`src/rtl/nand_stimulus_sequencer_pkg.sv`:
```
// Shared types and constants for the gate-lab stimulus sequencer.
// Truth tables are indexed by vector value, A as the MSB.
package nand_stimulus_sequencer_pkg;

  typedef enum logic [1:0] {
    IDLE,
    APPLY,
    DONE
  } state_e;

  function automatic int n_vec(input int n_in);
    return 1 << n_in;
  endfunction

  localparam logic [7:0] NAND3_TT = 8'h7F;
  localparam logic [7:0] AND3_TT  = 8'h80;
  localparam logic [7:0] OR3_TT   = 8'hFE;

endpackage

```
`src/rtl/nand_stimulus_sequencer_if.sv`:
```
// Sweep handshake, stimulus vector and result bus.
// master is the sequencer, slave is the host/gate side.
interface nand_stimulus_sequencer_if #(
  parameter int N_IN = 3
);
  localparam int NV = 1 << N_IN;

  logic            start;
  logic            D_IN;
  logic [N_IN-1:0] VEC;
  logic            busy;
  logic            done;
  logic [NV-1:0]   RESULT;
  logic [NV-1:0]   MISMATCH;
  logic            PASS;

  modport master (
    input  start, D_IN,
    output VEC, busy, done,
    output RESULT, MISMATCH, PASS
  );

  modport slave (
    output start, D_IN,
    input  VEC, busy, done,
    input  RESULT, MISMATCH, PASS
  );
endinterface

```
`src/rtl/nand_stimulus_sequencer_hold_timer.sv`:
```
// Modulo-HOLD_CYCLES counter; tc marks the last
// cycle of each hold window while enabled.
module nand_stimulus_sequencer_hold_timer #(
  parameter int HOLD_CYCLES = 4
) (
  input  logic clk,
  input  logic rst,
  input  logic en,
  input  logic clr,
  output logic tc
);
  localparam int CW =
    (HOLD_CYCLES > 1) ? $clog2(HOLD_CYCLES) : 1;
  localparam logic [CW-1:0] LAST = CW'(HOLD_CYCLES - 1);

  logic [CW-1:0] cnt_q;
  logic [CW-1:0] cnt_d;

  // terminal count and next count, wrapping at LAST
  always_comb begin
    cnt_d = cnt_q;
    tc    = en && (cnt_q == LAST);
    if (clr)     cnt_d = '0;
    else if (tc) cnt_d = '0;
    else if (en) cnt_d = cnt_q + CW'(1);
  end

  // counter register
  always_ff @(posedge clk) begin
    if (rst) cnt_q <= '0;
    else     cnt_q <= cnt_d;
  end
endmodule

```
`src/rtl/nand_stimulus_sequencer.sv`:
```
// Exhaustive stimulus sweep for a small combinational gate:
// applies every vector, samples the output, grades it.
module nand_stimulus_sequencer
  import nand_stimulus_sequencer_pkg::*;
#(
  parameter int N_IN = 3,
  parameter int HOLD_CYCLES = 4,
  parameter logic [n_vec(N_IN)-1:0] EXPECTED = NAND3_TT
) (
  input logic clk,
  input logic rst,
  nand_stimulus_sequencer_if.master bus
);
  localparam int NV = n_vec(N_IN);
  localparam logic [N_IN-1:0] LAST_VEC = N_IN'(NV - 1);

  state_e          state_q, state_d;
  logic [N_IN-1:0] vec_q, vec_d;
  logic [NV-1:0]   result_q, result_d;
  logic [NV-1:0]   mismatch_q, mismatch_d;
  logic            pass_q, pass_d;
  logic            busy_q, busy_d;
  logic            done_q, done_d;
  logic            tmr_en, tmr_clr, tmr_tc;

  nand_stimulus_sequencer_hold_timer #(
    .HOLD_CYCLES(HOLD_CYCLES)
  ) u_hold_timer (
    .clk(clk),
    .rst(rst),
    .en (tmr_en),
    .clr(tmr_clr),
    .tc (tmr_tc)
  );

  // sweep FSM, result map and grading
  always_comb begin
    state_d    = state_q;
    vec_d      = vec_q;
    result_d   = result_q;
    mismatch_d = mismatch_q;
    pass_d     = pass_q;
    busy_d     = busy_q;
    done_d     = 1'b0;
    tmr_en     = 1'b0;
    tmr_clr    = 1'b0;
    unique case (state_q)
      IDLE: begin
        if (bus.start) begin
          state_d    = APPLY;
          vec_d      = '0;
          result_d   = '0;
          mismatch_d = '0;
          pass_d     = 1'b0;
          busy_d     = 1'b1;
          tmr_clr    = 1'b1;
        end
      end
      APPLY: begin
        tmr_en = 1'b1;
        if (tmr_tc) begin
          result_d[vec_q] = bus.D_IN;
          if (vec_q == LAST_VEC) state_d = DONE;
          else vec_d = vec_q + N_IN'(1);
        end
      end
      DONE: begin
        done_d     = 1'b1;
        busy_d     = 1'b0;
        mismatch_d = result_q ^ EXPECTED;
        pass_d     = (result_q == EXPECTED);
        vec_d      = '0;
        state_d    = IDLE;
      end
      default: state_d = IDLE;
    endcase
  end

  // state and output registers
  always_ff @(posedge clk) begin
    if (rst) begin
      state_q    <= IDLE;
      vec_q      <= '0;
      result_q   <= '0;
      mismatch_q <= '0;
      pass_q     <= 1'b0;
      busy_q     <= 1'b0;
      done_q     <= 1'b0;
    end else begin
      state_q    <= state_d;
      vec_q      <= vec_d;
      result_q   <= result_d;
      mismatch_q <= mismatch_d;
      pass_q     <= pass_d;
      busy_q     <= busy_d;
      done_q     <= done_d;
    end
  end

  assign bus.VEC      = vec_q;
  assign bus.busy     = busy_q;
  assign bus.done     = done_q;
  assign bus.RESULT   = result_q;
  assign bus.MISMATCH = mismatch_q;
  assign bus.PASS     = pass_q;
endmodule
```
`src/flat_wrapper.sv`:
```
// flat-port wrapper written by rule: the top's interface ports become plain ports
module nand_stimulus_sequencer_flat import nand_stimulus_sequencer_pkg::*;
#(
  parameter int N_IN = 3,
  parameter int HOLD_CYCLES = 4,
  parameter logic [n_vec(N_IN)-1:0] EXPECTED = NAND3_TT
)
  (clk, rst, bus_start, bus_D_IN, bus_VEC, bus_busy, bus_done, bus_RESULT, bus_MISMATCH, bus_PASS);
  nand_stimulus_sequencer_if #(.N_IN(N_IN)) bus_i ();
  input logic clk;
  input logic rst;
  input wire logic [$bits(bus_i.start)-1:0] bus_start;
  input wire logic [$bits(bus_i.D_IN)-1:0] bus_D_IN;
  output wire logic [$bits(bus_i.VEC)-1:0] bus_VEC;
  output wire logic [$bits(bus_i.busy)-1:0] bus_busy;
  output wire logic [$bits(bus_i.done)-1:0] bus_done;
  output wire logic [$bits(bus_i.RESULT)-1:0] bus_RESULT;
  output wire logic [$bits(bus_i.MISMATCH)-1:0] bus_MISMATCH;
  output wire logic [$bits(bus_i.PASS)-1:0] bus_PASS;
  assign bus_i.start = bus_start;
  assign bus_i.D_IN = bus_D_IN;
  assign bus_VEC = bus_i.VEC;
  assign bus_busy = bus_i.busy;
  assign bus_done = bus_i.done;
  assign bus_RESULT = bus_i.RESULT;
  assign bus_MISMATCH = bus_i.MISMATCH;
  assign bus_PASS = bus_i.PASS;
  nand_stimulus_sequencer #(.N_IN(N_IN), .HOLD_CYCLES(HOLD_CYCLES), .EXPECTED(EXPECTED)) u_core (.clk(clk), .rst(rst), .bus(bus_i));
endmodule
```
`config.mk`:
```
export PLATFORM = asap7
export DESIGN_NAME = nand_stimulus_sequencer_flat
export DESIGN_NICKNAME = d
export VERILOG_FILES = /design/src/rtl/nand_stimulus_sequencer_pkg.sv /design/src/rtl/nand_stimulus_sequencer_if.sv /design/src/rtl/nand_stimulus_sequencer_hold_timer.sv /design/src/rtl/nand_stimulus_sequencer.sv /design/src/flat_wrapper.sv
export SDC_FILE = /design/constraint.sdc
export NUM_CORES = 1
export LEC_CHECK = 0
export ABC_AREA = 1
export BUFFER_PORTS_ARGS = -buffer_cell BUFx3_ASAP7_75t_R
export CAP_MARGIN = 40
export CORE_MARGIN = 1
export CORE_UTILIZATION = 35
export CORNER = TC
export CTS_BUF_LIST = BUFx4_ASAP7_75t_R BUFx8_ASAP7_75t_R
export CTS_CLUSTER_DIAMETER = 40
export DETAILED_ROUTE_END_ITERATION = 6
export MAX_ROUTING_LAYER = M5
export PLACE_DENSITY_LB_ADDON = 0.3
export SYNTH_ARGS = -nofsm -noshare
export SYNTH_HDL_FRONTEND = slang
export SYNTH_SLANG_ARGS = --single-unit
export TNS_END_PERCENT = 5
```
`constraint.sdc`:
```
# times in ps, capacitances in fF
create_clock -name clk -period 450 [get_ports clk]
set_clock_uncertainty 10 [all_clocks]
set_input_delay 67.5 -clock clk [delete_from_list [all_inputs] [get_ports clk]]
set_output_delay 67.5 -clock clk [all_outputs]
set_load 0.5 [all_outputs]
```
`asap7_excerpts/config.mk`:
```
# Excerpt of asap7/config.mk
# A value set with ?= is a default, which the design's own settings replace.
export DONT_USE_CELLS          = *x1p*_ASAP7* *xp*_ASAP7*
export DONT_USE_CELLS          += SDF* ICG*
export IO_PLACER_H             ?= M4
export IO_PLACER_V             ?= M5
export MIN_ROUTING_LAYER       ?= M2
export MIN_CLK_ROUTING_LAYER   ?= M4
export MAX_ROUTING_LAYER       ?= M7
```
`asap7_excerpts/tech.lef`:
```
# Excerpt of asap7/lef/asap7_tech_1x_201209.lef
LAYER M1
  TYPE ROUTING ;
  DIRECTION VERTICAL ;
  PITCH 0.036 ;
  WIDTH 0.018 ;
END M1
LAYER M2
  TYPE ROUTING ;
  DIRECTION HORIZONTAL ;
  WIDTH 0.018 ;
  PITCH 0.045 0.036 ;
END M2
LAYER M3
  TYPE ROUTING ;
  DIRECTION VERTICAL ;
  PITCH 0.036 ;
  WIDTH 0.018 ;
END M3
LAYER M4
  TYPE ROUTING ;
  DIRECTION HORIZONTAL ;
  PITCH 0.048 ;
  WIDTH 0.024 ;
END M4
LAYER M5
  TYPE ROUTING ;
  DIRECTION VERTICAL ;
  PITCH 0.048 ;
  WIDTH 0.024 ;
END M5
LAYER M6
  TYPE ROUTING ;
  DIRECTION HORIZONTAL ;
  PITCH 0.064 ;
  WIDTH 0.032 ;
END M6
LAYER M7
  TYPE ROUTING ;
  DIRECTION VERTICAL ;
  PITCH 0.064 ;
  WIDTH 0.032 ;
  TYPE ROUTING ;
  DIRECTION VERTICAL ;
END M7
# Excerpt of asap7/lef/asap7sc7p5t_28_R_1x_220121a.lef
SITE asap7sc7p5t
  CLASS CORE ;
  SIZE 0.054 BY 0.270 ;
END asap7sc7p5t
```
`asap7_excerpts/setRC.tcl`:
```
# Excerpt of asap7/setRC.tcl
# kohm/um and fF/um, for estimates until the routed wires are extracted.
set_layer_rc -layer M2 -resistance 4.62311E-02 -capacitance 1.84542E-01
set_layer_rc -layer M3 -resistance 3.63251E-02 -capacitance 1.53955E-01
set_layer_rc -layer M4 -resistance 2.03083E-02 -capacitance 1.89434E-01
set_layer_rc -layer M5 -resistance 1.93005E-02 -capacitance 1.71593E-01
set_layer_rc -layer M6 -resistance 1.18619E-02 -capacitance 1.76146E-01
set_layer_rc -layer M7 -resistance 1.25311E-02 -capacitance 1.47030E-01
set_wire_rc -signal -resistance 3.23151E-02 -capacitance 1.73323E-01
set_wire_rc -clock -resistance 5.13971E-02 -capacitance 1.44549E-01
```
`asap7_excerpts/cells.lib`:
```
/* An excerpt, not the whole library; the values are those that the flow read. It holds, for a
   selection of cell families, the type with the most total area after synthesis of the first run.
   It also covers part of the worst setup path after synthesis of the first run. Some of that path's
   arcs have their delay table, with only the index points near the path's slews and loads. All
   files have the units and conditions of the first. Everything else is left out. */
/* asap7/lib/NLDM/asap7sc7p5t_AO_RVT_TT_nldm_211120.lib.gz */
library (asap7sc7p5t_AO_RVT_TT_nldm_211120) {
  delay_model : table_lookup;
  capacitive_load_unit (1,ff);
  leakage_power_unit : "1pW";
  time_unit : "1ps";
  voltage_unit : "1V";
  nom_temperature : 25;
  nom_voltage : 0.7;
  operating_conditions (PVT_0P7V_25C) {
    process : 1;
    temperature : 25;
    voltage : 0.7;
  }
  cell (AOI21x1_ASAP7_75t_R) {
    area : 0.11664;
    leakage_power () {
      value : 126.959;
    }
    pin (Y) {
      direction : output;
      function : "(!A1 * !B) + (!A2 * !B)";
      max_capacitance : 23.04;
    }
    pin (A1) {
      direction : input;
      capacitance : 1.11252;
      rise_capacitance : 1.09883;
      fall_capacitance : 1.11252;
    }
    pin (A2) {
      direction : input;
      capacitance : 0.963289;
      rise_capacitance : 0.963289;
      fall_capacitance : 0.962465;
    }
    pin (B) {
      direction : input;
      capacitance : 1.13437;
      rise_capacitance : 1.13437;
      fall_capacitance : 1.1324;
    }
  }
}
/* asap7/lib/NLDM/asap7sc7p5t_INVBUF_RVT_TT_nldm_220122.lib.gz */
library (asap7sc7p5t_INVBUF_RVT_TT_nldm_211120) {
  lu_table_template (delay_template_7x7_x1) {
    variable_1 : input_net_transition;
    variable_2 : total_output_net_capacitance;
  }
  cell (BUFx6f_ASAP7_75t_R) {
    area : 0.1458;
    pin (Y) {
      direction : output;
      function : "A";
      max_capacitance : 184.32;
      timing () {
        related_pin : "A";
        timing_sense : positive_unate;
        timing_type : combinational;
        cell_fall (delay_template_7x7_x1) {
          index_1 ("20, 40, 80");
          index_2 ("2.88, 5.76, 11.52, 23.04");
          values ( \
            "21.2604, 23.4789, 27.2467, 33.9522", \
            "27.2737, 29.6023, 33.501, 40.2615", \
            "35.5785, 38.1133, 42.1747, 49.1103" \
          );
        }
      }
    }
    pin (A) {
      direction : input;
      capacitance : 1.20287;
      rise_capacitance : 1.20169;
      fall_capacitance : 1.20287;
    }
  }
}
/* asap7/lib/NLDM/asap7sc7p5t_OA_RVT_TT_nldm_211120.lib.gz */
library (asap7sc7p5t_OA_RVT_TT_nldm_211120) {
  lu_table_template (delay_template_7x7_x1) {
    variable_1 : input_net_transition;
    variable_2 : total_output_net_capacitance;
  }
  cell (OAI21x1_ASAP7_75t_R) {
    area : 0.11664;
    pin (Y) {
      direction : output;
      function : "(!A1 * !A2) + (!B)";
      max_capacitance : 46.08;
      timing () {
        related_pin : "A1";
        timing_sense : negative_unate;
        timing_type : combinational;
        cell_rise (delay_template_7x7_x1) {
          index_1 ("10, 20");
          index_2 ("2.88, 5.76, 11.52, 23.04");
          values ( \
            "20.4185, 31.5702, 53.9106, 98.4307", \
            "23.7343, 34.8714, 57.1136, 101.681" \
          );
        }
      }
    }
    pin (A1) {
      direction : input;
      capacitance : 1.1124;
      rise_capacitance : 1.1124;
      fall_capacitance : 1.09705;
    }
    pin (A2) {
      direction : input;
      capacitance : 0.952497;
      rise_capacitance : 0.952497;
      fall_capacitance : 0.952422;
    }
    pin (B) {
      direction : input;
      capacitance : 1.25069;
      rise_capacitance : 1.24855;
      fall_capacitance : 1.25069;
    }
  }
}
/* asap7/lib/NLDM/asap7sc7p5t_SEQ_RVT_TT_nldm_220123.lib */
library (asap7sc7p5t_SEQ_RVT_TT_nldm_220123) {
  lu_table_template (delay_template_7x7) {
    variable_1 : input_net_transition;
    variable_2 : total_output_net_capacitance;
  }
  cell (DFFHQNx1_ASAP7_75t_R) {
    area : 0.2916;
    leakage_power () {
      value : 229.737;
    }
    pin (QN) {
      direction : output;
      function : "IQN";
      max_capacitance : 46.08;
      timing () {
        related_pin : "CLK";
        timing_sense : non_unate;
        timing_type : rising_edge;
        cell_fall (delay_template_7x7) {
          index_1 ("5, 10");
          index_2 ("2.88, 5.76, 11.52");
          values ( \
            "58.9449, 71.3712, 92.0028", \
            "60.6831, 73.1098, 93.7363" \
          );
        }
      }
    }
    pin (CLK) {
      direction : input;
      capacitance : 0.474736;
      rise_capacitance : 0.474467;
      fall_capacitance : 0.474736;
    }
    pin (D) {
      direction : input;
      capacitance : 0.558822;
      rise_capacitance : 0.558822;
      fall_capacitance : 0.555706;
    }
    ff (IQN,IQNN) {
      clocked_on : "CLK";
      next_state : "!D";
    }
  }
}
/* asap7/lib/NLDM/asap7sc7p5t_SIMPLE_RVT_TT_nldm_211120.lib.gz */
library (asap7sc7p5t_SIMPLE_RVT_TT_nldm_211120) {
  lu_table_template (delay_template_7x7_x1) {
    variable_1 : input_net_transition;
    variable_2 : total_output_net_capacitance;
  }
  cell (AND2x4_ASAP7_75t_R) {
    area : 0.1458;
    pin (Y) {
      direction : output;
      function : "(A * B)";
      max_capacitance : 184.32;
      timing () {
        related_pin : "A";
        timing_sense : positive_unate;
        timing_type : combinational;
        cell_fall (delay_template_7x7_x1) {
          index_1 ("5, 10, 20");
          index_2 ("2.88, 5.76, 11.52");
          values ( \
            "19.2919, 22.3736, 27.6542", \
            "21.0385, 24.1266, 29.4089", \
            "24.7494, 27.8549, 33.1097" \
          );
        }
      }
    }
    pin (A) {
      direction : input;
      capacitance : 1.02282;
      rise_capacitance : 1.02282;
      fall_capacitance : 1.00014;
    }
    pin (B) {
      direction : input;
      capacitance : 0.986417;
      rise_capacitance : 0.98545;
      fall_capacitance : 0.986417;
    }
  }
  cell (AND4x2_ASAP7_75t_R) {
    area : 0.11664;
    pin (Y) {
      direction : output;
      function : "(A * B * C * D)";
      max_capacitance : 92.16;
      timing () {
        related_pin : "A";
        timing_sense : positive_unate;
        timing_type : combinational;
        cell_rise (delay_template_7x7_x1) {
          index_1 ("40, 80, 160");
          index_2 ("1.44, 2.88, 5.76");
          values ( \
            "42.2259, 46.9299, 54.574", \
            "51.1728, 55.9796, 63.7898", \
            "64.2386, 69.2081, 76.9927" \
          );
        }
      }
    }
    pin (A) {
      direction : input;
      capacitance : 0.594102;
      rise_capacitance : 0.593134;
      fall_capacitance : 0.594102;
    }
    pin (B) {
      direction : input;
      capacitance : 0.551155;
      rise_capacitance : 0.551155;
      fall_capacitance : 0.540222;
    }
    pin (C) {
      direction : input;
      capacitance : 0.548683;
      rise_capacitance : 0.548683;
      fall_capacitance : 0.536434;
    }
    pin (D) {
      direction : input;
      capacitance : 0.565816;
      rise_capacitance : 0.565816;
      fall_capacitance : 0.553128;
    }
  }
  cell (NAND2x1_ASAP7_75t_R) {
    area : 0.08748;
    leakage_power () {
      value : 91.2355;
    }
    pin (Y) {
      direction : output;
      function : "(!A) + (!B)";
      max_capacitance : 46.08;
    }
    pin (A) {
      direction : input;
      capacitance : 0.990183;
      rise_capacitance : 0.990183;
      fall_capacitance : 0.953971;
    }
    pin (B) {
      direction : input;
      capacitance : 0.990331;
      rise_capacitance : 0.988843;
      fall_capacitance : 0.990331;
    }
  }
  cell (NOR2x1_ASAP7_75t_R) {
    area : 0.08748;
    leakage_power () {
      value : 82.0628;
    }
    pin (Y) {
      direction : output;
      function : "(!A * !B)";
      max_capacitance : 46.08;
    }
    pin (A) {
      direction : input;
      capacitance : 1.00136;
      rise_capacitance : 0.963743;
      fall_capacitance : 1.00136;
    }
    pin (B) {
      direction : input;
      capacitance : 1.01718;
      rise_capacitance : 1.01718;
      fall_capacitance : 1.01471;
    }
  }
}
```
* Use of the excerpt's cells after synthesis of the first run
** Instances and area
- DFFHQNx1 :: count 26, total area 7.582 um2
- AOI21x1 :: count 16, total area 1.866 um2
- NOR2x1 :: count 19, total area 1.662 um2
- NAND2x1 :: count 16, total area 1.400 um2
- OAI21x1 :: count 12, total area 1.400 um2
- AND2x4 :: count 1, total area 0.146 um2
- BUFx6f :: count 1, total area 0.146 um2
- AND4x2 :: count 1, total area 0.117 um2
- types not in the excerpt (17) :: count 67, total area 5.526 um2
- all cells :: count 159, total area 19.843 um2

* Cell delays on the worst setup path before layout of the first run
OpenSTA, ideal clock, no wires.
** Start of the path
- Kind :: register -> register
- Launch clock arrival :: 0.0 ps
** Arc by arc
- DFFHQNx1 :: arc CLK->QN, transitions rise->fall, slew at the input 0.0 ps, fanout 3, load capacitance 4.14 fF, cell delay 62.6 ps, output arrival 62.6 ps
- BUFx6f :: arc A->Y, transitions fall->fall, slew at the input 42.9 ps, fanout 10, load capacitance 8.84 fF, cell delay 32.3 ps, output arrival 94.9 ps
- AND2x4 :: arc A->Y, transitions fall->fall, slew at the input 15.8 ps, fanout 4, load capacitance 3.17 fF, cell delay 23.5 ps, output arrival 118.4 ps
- OAI21x1 :: arc A1->Y, transitions fall->rise, slew at the input 10.3 ps, fanout 10, load capacitance 8.93 fF, cell delay 43.9 ps, output arrival 162.4 ps
- AND4x2 :: arc A->Y, transitions rise->rise, slew at the input 83.2 ps, fanout 1, load capacitance 0.56 fF, cell delay 48.7 ps, output arrival 211.1 ps
** At the end point
- Arrival time :: 211.1 ps
- Required time :: 419.3 ps
- Path slack :: 208.2 ps

==> out/results.tsv, run 1 <==
stage	metric	value	unit
outcome	run status	complete, no violations	
detailed_routing	M4 WL	18	um
logic_synthesis	Avg Cell Area, Syn	0.125	sq um
logic_synthesis	post-synthesis cell count	159	
detailed_routing	WL final	347	um
detailed_routing	M2 wire length	148	um
clock_network	Max Root-Sink Buffers	2	
sta	Slew HR	61.6	%
sta	final hold viol count	0	
pwr	Power Total	123	uW
setup_path	Worst setup SP type	flip-flop	
clock_network	Max H-tree Level	1	
sta	worst-margin pin slew	123	ps
detailed_routing	routed vias/inst	5.53	
die	I/O Pins	26	
logic_synthesis	adder-cell share of the synthesized area	0	%
detailed_routing	M3 wire length	157	um
clock_network	Resized cells post-CTS	0	
die	Die H	9.53	um
sta	setup_tns	0	ps
pwr	Lkg Pwr	0.0207	uW
die	Initial Util	36.5	%
detailed_routing	Starting DRT DRC Count	23	
die	Die ar.	90.8	sq um
cells_and_area	share of layout cells above drive strength 1	22.7	%
detailed_routing	wire per inst	1.48	um
detailed_routing	DRT Pass-1 Iters	2	
sta	Fmax	3650	MHz
clock_network	cts hold-fix bufs	0	
sta	min cycle time layout	274	ps
logic_synthesis	synth unique cells	25	
placement	gp weighted congestion	0.547	
logic_synthesis	post-synth top area share	38.2	%
detailed_routing	ANT nets after route	0	
cells_and_area	synthesis-to-layout area growth	18.2	%
die	Core ar.	54.3	sq um
cells_and_area	Layout Nets	186	
sta	Final Max Slew Viols	0	
clock_network	number of CTS-inserted buffers	3	
clock_network	postcts setup bufs	0	
setup_path	Max FO, Critical Path	12	
sta	RSZ-0062 raised after global routing	no	
clock_network	Root Buffer	BUFx4	
clock_network	Sink Count	26	
logic_synthesis	XOR/XNOR Fraction of Synth Area	1.62	%
global_route	largest net degree at the start of global routing	15	
logic_synthesis	Main synth FF type	DFFHQNx1	
logic_synthesis	Compound-Gate Fraction of Synth Area	23.7	%
setup_path	crit end category	flip-flop	
pwr	peak supply drop	1.13	mV
cells_and_area	Fillers	287	
cells_and_area	ANT cells	0	
logic_synthesis	Area contributors post-synth	DFFHQNx1 (38%), AOI21x1 (9.4%), NOR2x1 (8.4%)	
detailed_routing	DRC viols	0	
clock_network	CTS tree	done	
job	max_cap viols	0	
placement	Final HPWL DP	276	um
detailed_routing	DR vias	1299	
setup_path	critical path arrival	307	ps
clock_network	clock transition at the registers of the reported paths	28	ps
logic_synthesis	sequential fraction of the synthesis area	38.2	%
clock_network	later-pin clock latency in the skew report	54	ps
setup_path	Required @ worst endpoint	484	ps
logic_synthesis	largest family of logic cells by synthesized area	simple AND/OR/NAND/NOR gates	
logic_synthesis	FFs w/ async S/R, synth	0	%
die	chip width	9.53	um
sta	Final setup viols	0	
logic_synthesis	synth warn	1	
global_route	first-pass GRT wire length	581	um
logic_synthesis	Simple-Gate Fraction of Synth Area	26.1	%
logic_synthesis	flops & latches, synth	26	
logic_synthesis	synthesized area	19.8	sq um
global_route	grt total ovfl	0	
hold_path	Hold Crit Class	in -> reg	
sta	Tcrit/Tclk final	60.9	%
placement	number of I/O port buffers	25	
global_route	Total GRT Usage	6.47	%
die	Row Count	27	
logic_synthesis	Syn Nets	163	
global_route	vias in the first global route	1326	
pwr	pwr dens	5260	nW/um^2
logic_synthesis	Synth area leader	DFFHQNx1	
logic_synthesis	Post-synth top cells	DFFHQNx1 (26), INVx1 (26), NOR2x1 (19), AOI21x1 (16), NAND2x1 (16)	
setup_path	kind of critical path	reg -> reg	
[layer usage]
metal	vias up	track usage, %	share of wire [%]
M2	679	11.7	43
M1	549	-	-
M6	0	-	0
M4	16	0.689	5.2
M3	55	9.17	45
M7	-	-	0
M5	0	2.78	6.1
[area by class of cell]
type / instances / area [sq um] / area share [%]
Sequential cell: 26 / 7.58 / 32.3
Timing Repair Buffer: 25 / 2.19 / 9.32
Inverter: 31 / 1.44 / 6.15
Clock buffer: 4 / 0.481 / 2.05
Multi-Input combinational cell: 95 / 10.2 / 43.4
Tap cell: 54 / 1.57 / 6.71
[per-stage QoR]
stage / cell area (sq um) / util, % / setup slack (ps) / hold WS [ps] / cells
after floorplan: 19.8 / - / 208 / 49.3 / 159
after global placement: 23.0 / 42.3 / 181 / 50.6 / 231
after detailed placement: 23.0 / 42.3 / 175 / 51.2 / 231
after CTS: 23.5 / 43.2 / 176 / 26.9 / 235
after global routing: 23.5 / 43.2 / 163 / 28.7 / 235
final: 23.5 / 43.2 / 176 / 26.6 / 235
[worst max-delay path, cell delays in order (launching register included)]
cell and delay (ps):
DFFHQNx1 107, NOR2x1 32, NAND2x1 24, NAND2x1 31, INVx1 28, OAI21x1 15
AOI21x1 14
[cells in the final DEF, fill, tap and decap left out, drive strengths merged, types with 6 or more instances in the layout]
cell type and instances:
NAND2 16, DFFHQN 26, AND3 6, BUF 29, OAI21 12, AO22 8, AOI21 16, NOR2 20
INV 31
[cells by family after synthesis]
group,after synthesis
simple gates,53
compound gates,40
buf+inv,38
flops,26
xor+xnor,2
[state kept, by name (all words and copies together), names as in the netlist]
signal and count:
u_core.bus.VEC 3, u_core.u_hold_timer.cnt_q 2, u_core.state_q 2, u_core.bus.RESULT 8, u_core.bus.busy 1, u_core.bus.MISMATCH 8
u_core.bus.PASS 1, u_core.bus.done 1
[report_power, final]
group	leakage [uW]	internal (uW)	switching [uW]
combinational	0.0144	4.61	8.02
sequential	0.00571	68.9	1.75
clock	0.000597	19.6	20.4
total	0.0207	93.1	30.2
[final timing paths]
kind,startpoint,endpoint,slack (ps),depth (start not counted)
max,u_core.state_q[0],u_core.bus.VEC[1],176,6
min,rst,u_core.bus.PASS,27,2
max reg2reg,u_core.state_q[0],u_core.bus.VEC[1],176,6
min reg2reg,u_core.bus.RESULT[2],u_core.bus.MISMATCH[2],51,1
No activity file was read; power rests on OpenSTA's default activity.
==> run 2: changes to the inputs <==
- clock period: 450 -> 230 ps (I/O delays scaled with it)
==> out/results.tsv, run 2 (same netlist as run 1, synthesis figures left out) <==
stage	metric	value	unit	change
outcome	run status	complete, no violations		
die	Initial Util	36.5	%	unchanged
global_route	vias in the first global route	1345		+1.4%
setup_path	FF-to-FF path depth	7		+1
die	Die H	9.53	um	unchanged
setup_path	Worst setup SP type	flip-flop		
detailed_routing	top routing layer in use	M5		
cells_and_area	Layout Nets	199		+7.0%
setup_path	critical path's slowest cell	DFFHQNx1		
cells_and_area	Core Util, Final	45.5	%	+2.4 points
sta	Slew HR	81.4	%	+20 points
job	max_cap viols	0		unchanged
pwr	Lkg Pwr	0.0232	uW	+12%
sta	Fmax	4440	MHz	+22%
sta	final hold viol count	0		unchanged
global_route	largest net degree at the start of global routing	16		+1
pwr	Combinational Power Share	13.5	%	+3.2 points
sta	Final setup viols	0		unchanged
placement	number of I/O port buffers	25		unchanged
cells_and_area	ANT cells	0		unchanged
detailed_routing	routed vias/inst	5.48		-0.94%
setup_path	Bufs and invs on worst path	2		+1
pwr	power share of the clock group	28.9	%	-3.5 points
clock_network	Root Buffer	BUFx4		
hold_path	hold worst-path end	u_core.state_q[0]		
clock_network	Max Root-Sink Buffers	2		unchanged
pwr	Power Total	237	uW	+92%
cells_and_area	fin cells	248		+5.5%
detailed_routing	ANT nets after route	0		unchanged
setup_path	CP delay by family, top	flip-flops		
hold_path	HP Start	bus_start		
sta	Final Max Slew Viols	0		unchanged
clock_network	clock transition at the registers of the reported paths	29	ps	about the same
detailed_routing	wire per inst	1.45	um	-1.7%
cells_and_area	share of layout cells above drive strength 1	29.4	%	+6.7 points
setup_path	critical-path cell list	BUFx6f -> NOR2x2 -> NAND2x1 -> AOI21x1 -> BUFx6f -> NAND2x1 -> AOI21x1		
placement	Cells after DPL	240		+3.9%
detailed_routing	M3 wire length	176	um	+12%
clock_network	Sink Count	26		unchanged
sta	min cycle time layout	225	ps	-48.5 ps
clock_network	later-pin clock latency in the skew report	55	ps	about the same
die	I/O Pins	26		unchanged
pwr	pwr dens	9570	nW/um^2	+82%
setup_path	FF-to-FF End	u_core.bus.RESULT[6]		
pwr	Sw Share	26.6	%	+2.1 points
detailed_routing	DRT Pass-1 Iters	2		unchanged
clock_network	Max H-tree Level	1		unchanged
pwr	Seq pwr share	57.6	%	+0.3 points
cells_and_area	synthesis-to-layout area growth	24.7	%	
detailed_routing	Starting DRT DRC Count	30		+30%
setup_path	kind of critical path	reg -> reg		
clock_network	CTS tree	done		
setup_path	Max FO, Critical Path	10		-2
setup_path	reg-to-reg critical path startpoint	u_core.state_q[0]		
cells_and_area	Final Cell Area	24.7	sq um	+5.5%
clock_network	number of CTS-inserted buffers	3		unchanged
setup_path	Required @ worst endpoint	262	ps	-221 ps
global_route	first-pass GRT wire length	603	um	+3.8%
hold_path	Hold Crit Class	in -> reg		
detailed_routing	M2 wire length	149	um	+0.68%
cells_and_area	Fillers	284		-1.0%
detailed_routing	WL final	360	um	+3.7%
cells_and_area	Multi-input gate area	10.2	sq um	unchanged
cells_and_area	commonest non-fill, non-tap cell in the layout	BUFx3		
placement	Area after DPL	23.9	sq um	+4.2%
cells_and_area	most frequent cells in the layout	BUFx3 (32), INVx1 (25), DFFHQNx1 (24)		
pwr	Net Sw Power	62.9	uW	+110%
placement	Final HPWL DP	290	um	+5.0%
setup_path	crit end category	flip-flop		
pwr	peak supply drop	2.66	mV	+130%
detailed_routing	DRC viols	0		unchanged
global_route	Total GRT Usage	6.78	%	+0.31 points
setup_path	critical path's largest stage delay	70	ps	-37 ps
cells_and_area	FF+latch area	7.61	sq um	+0.38%
die	Core ar.	54.3	sq um	unchanged
detailed_routing	M4 WL	21	um	+17%
sta	setup_tns	0	ps	unchanged
detailed_routing	DR vias	1358		+4.5%
pwr	Internal	174	uW	+87%
global_route	grt total ovfl	0		unchanged
sta	Tcrit/Tclk final	98.0	%	+37 points
die	Die ar.	90.8	sq um	unchanged
sta	worst-margin pin slew	59.6	ps	-63.4 ps
hold_path	hold depth	4		+2
setup_path	critical path arrival	257	ps	-50 ps
die	chip width	9.53	um	unchanged
sta	RSZ-0062 raised after global routing	yes		
placement	gp weighted congestion	0.536		-2.0%
setup_path	register-to-register setup slack	5	ps	-171 ps
die	Row Count	27		unchanged
-- run 2: cell types whose count changed in the layout (fill, tap and decap cells not counted) --
cell / delta
DFFHQNx2: +2
INVx1: -1
BUFx3: +7
BUFx2: +2
INVx2: +1
BUFx8: -1
BUFx6f: +4
INVx3: +1
DFFHQNx1: -2
-- run 2: repair_timing --
| action | in CTS | in global routing |
|---|---|---|
| resized for setup | 2 | 3 |
| pin swaps | 0 | 1 |
| setup buffers | 1 | 1 |
| endpoints found under the hold margin | 2 | 0 |
| endpoints found under the setup margin | 2 | 10 |
| hold buffers | 2 | 0 |
-- run 2: per-stage QoR --
stage               worst slack [ps]  hold slack (ps)
floorplan                      -6.17             19.2
global placement                6.18             43.3
detailed placement              2.31             43.4
CTS                            -7.86             3.60
global route                   -1.95             4.38
finish                          4.68             3.67
-- run 2: routing by layer --
metal,track usage (%),up-vias
M7,-,-
M5,1.78,0
M3,10.8,52
M4,1.56,14
M2,11.1,717
M1,-,575
M6,-,0
-- run 2: power groups by stage --
stage | clock, uW | sequential, uW | combinational [uW]
after CTS | 70.0 | 136 | 31.4
after detailed placement | 0 | 143 | 29.8
final | 68.4 | 136 | 31.9
after global routing | 72.4 | 136 | 33.5
after global placement | 0 | 143 | 29.6
after floorplan | 0 | 142 | 22.9
-- run 2: worst max-delay path by stage --
stage | startpoint | endpoint | slack, ps | cells past startpoint
floorplan | u_core.state_q[0] | u_core.u_hold_timer.cnt_q[0] | -6 | 4
global placement | u_core.state_q[0] | u_core.bus.RESULT[7] | 6 | 6
detailed placement | u_core.state_q[0] | u_core.bus.RESULT[7] | 2 | 6
CTS | u_core.bus.VEC[1] | bus_VEC[1] | -8 | 3
global route | u_core.state_q[0] | u_core.bus.RESULT[6] | -2 | 7
finish | u_core.state_q[0] | u_core.bus.RESULT[6] | 5 | 7
-- run 2: final cells by class --
class | instances | share of cell area [%]
clock buffer | 3 | 1.24
clock inverter | 1 | 0.295
inverter | 31 | 5.89
multi-input combinational | 95 | 41.2
sequential | 26 | 30.8
tap | 54 | 6.36
timing repair buffer | 38 | 14.3
-- run 2: worst min-delay path: cells and delay by family --
| family | cells | cell delay [ps] |
|---|---|---|
| AO/OA/AOI/OAI | 2 | 27 |
| buffers and inverters | 2 | 24 |
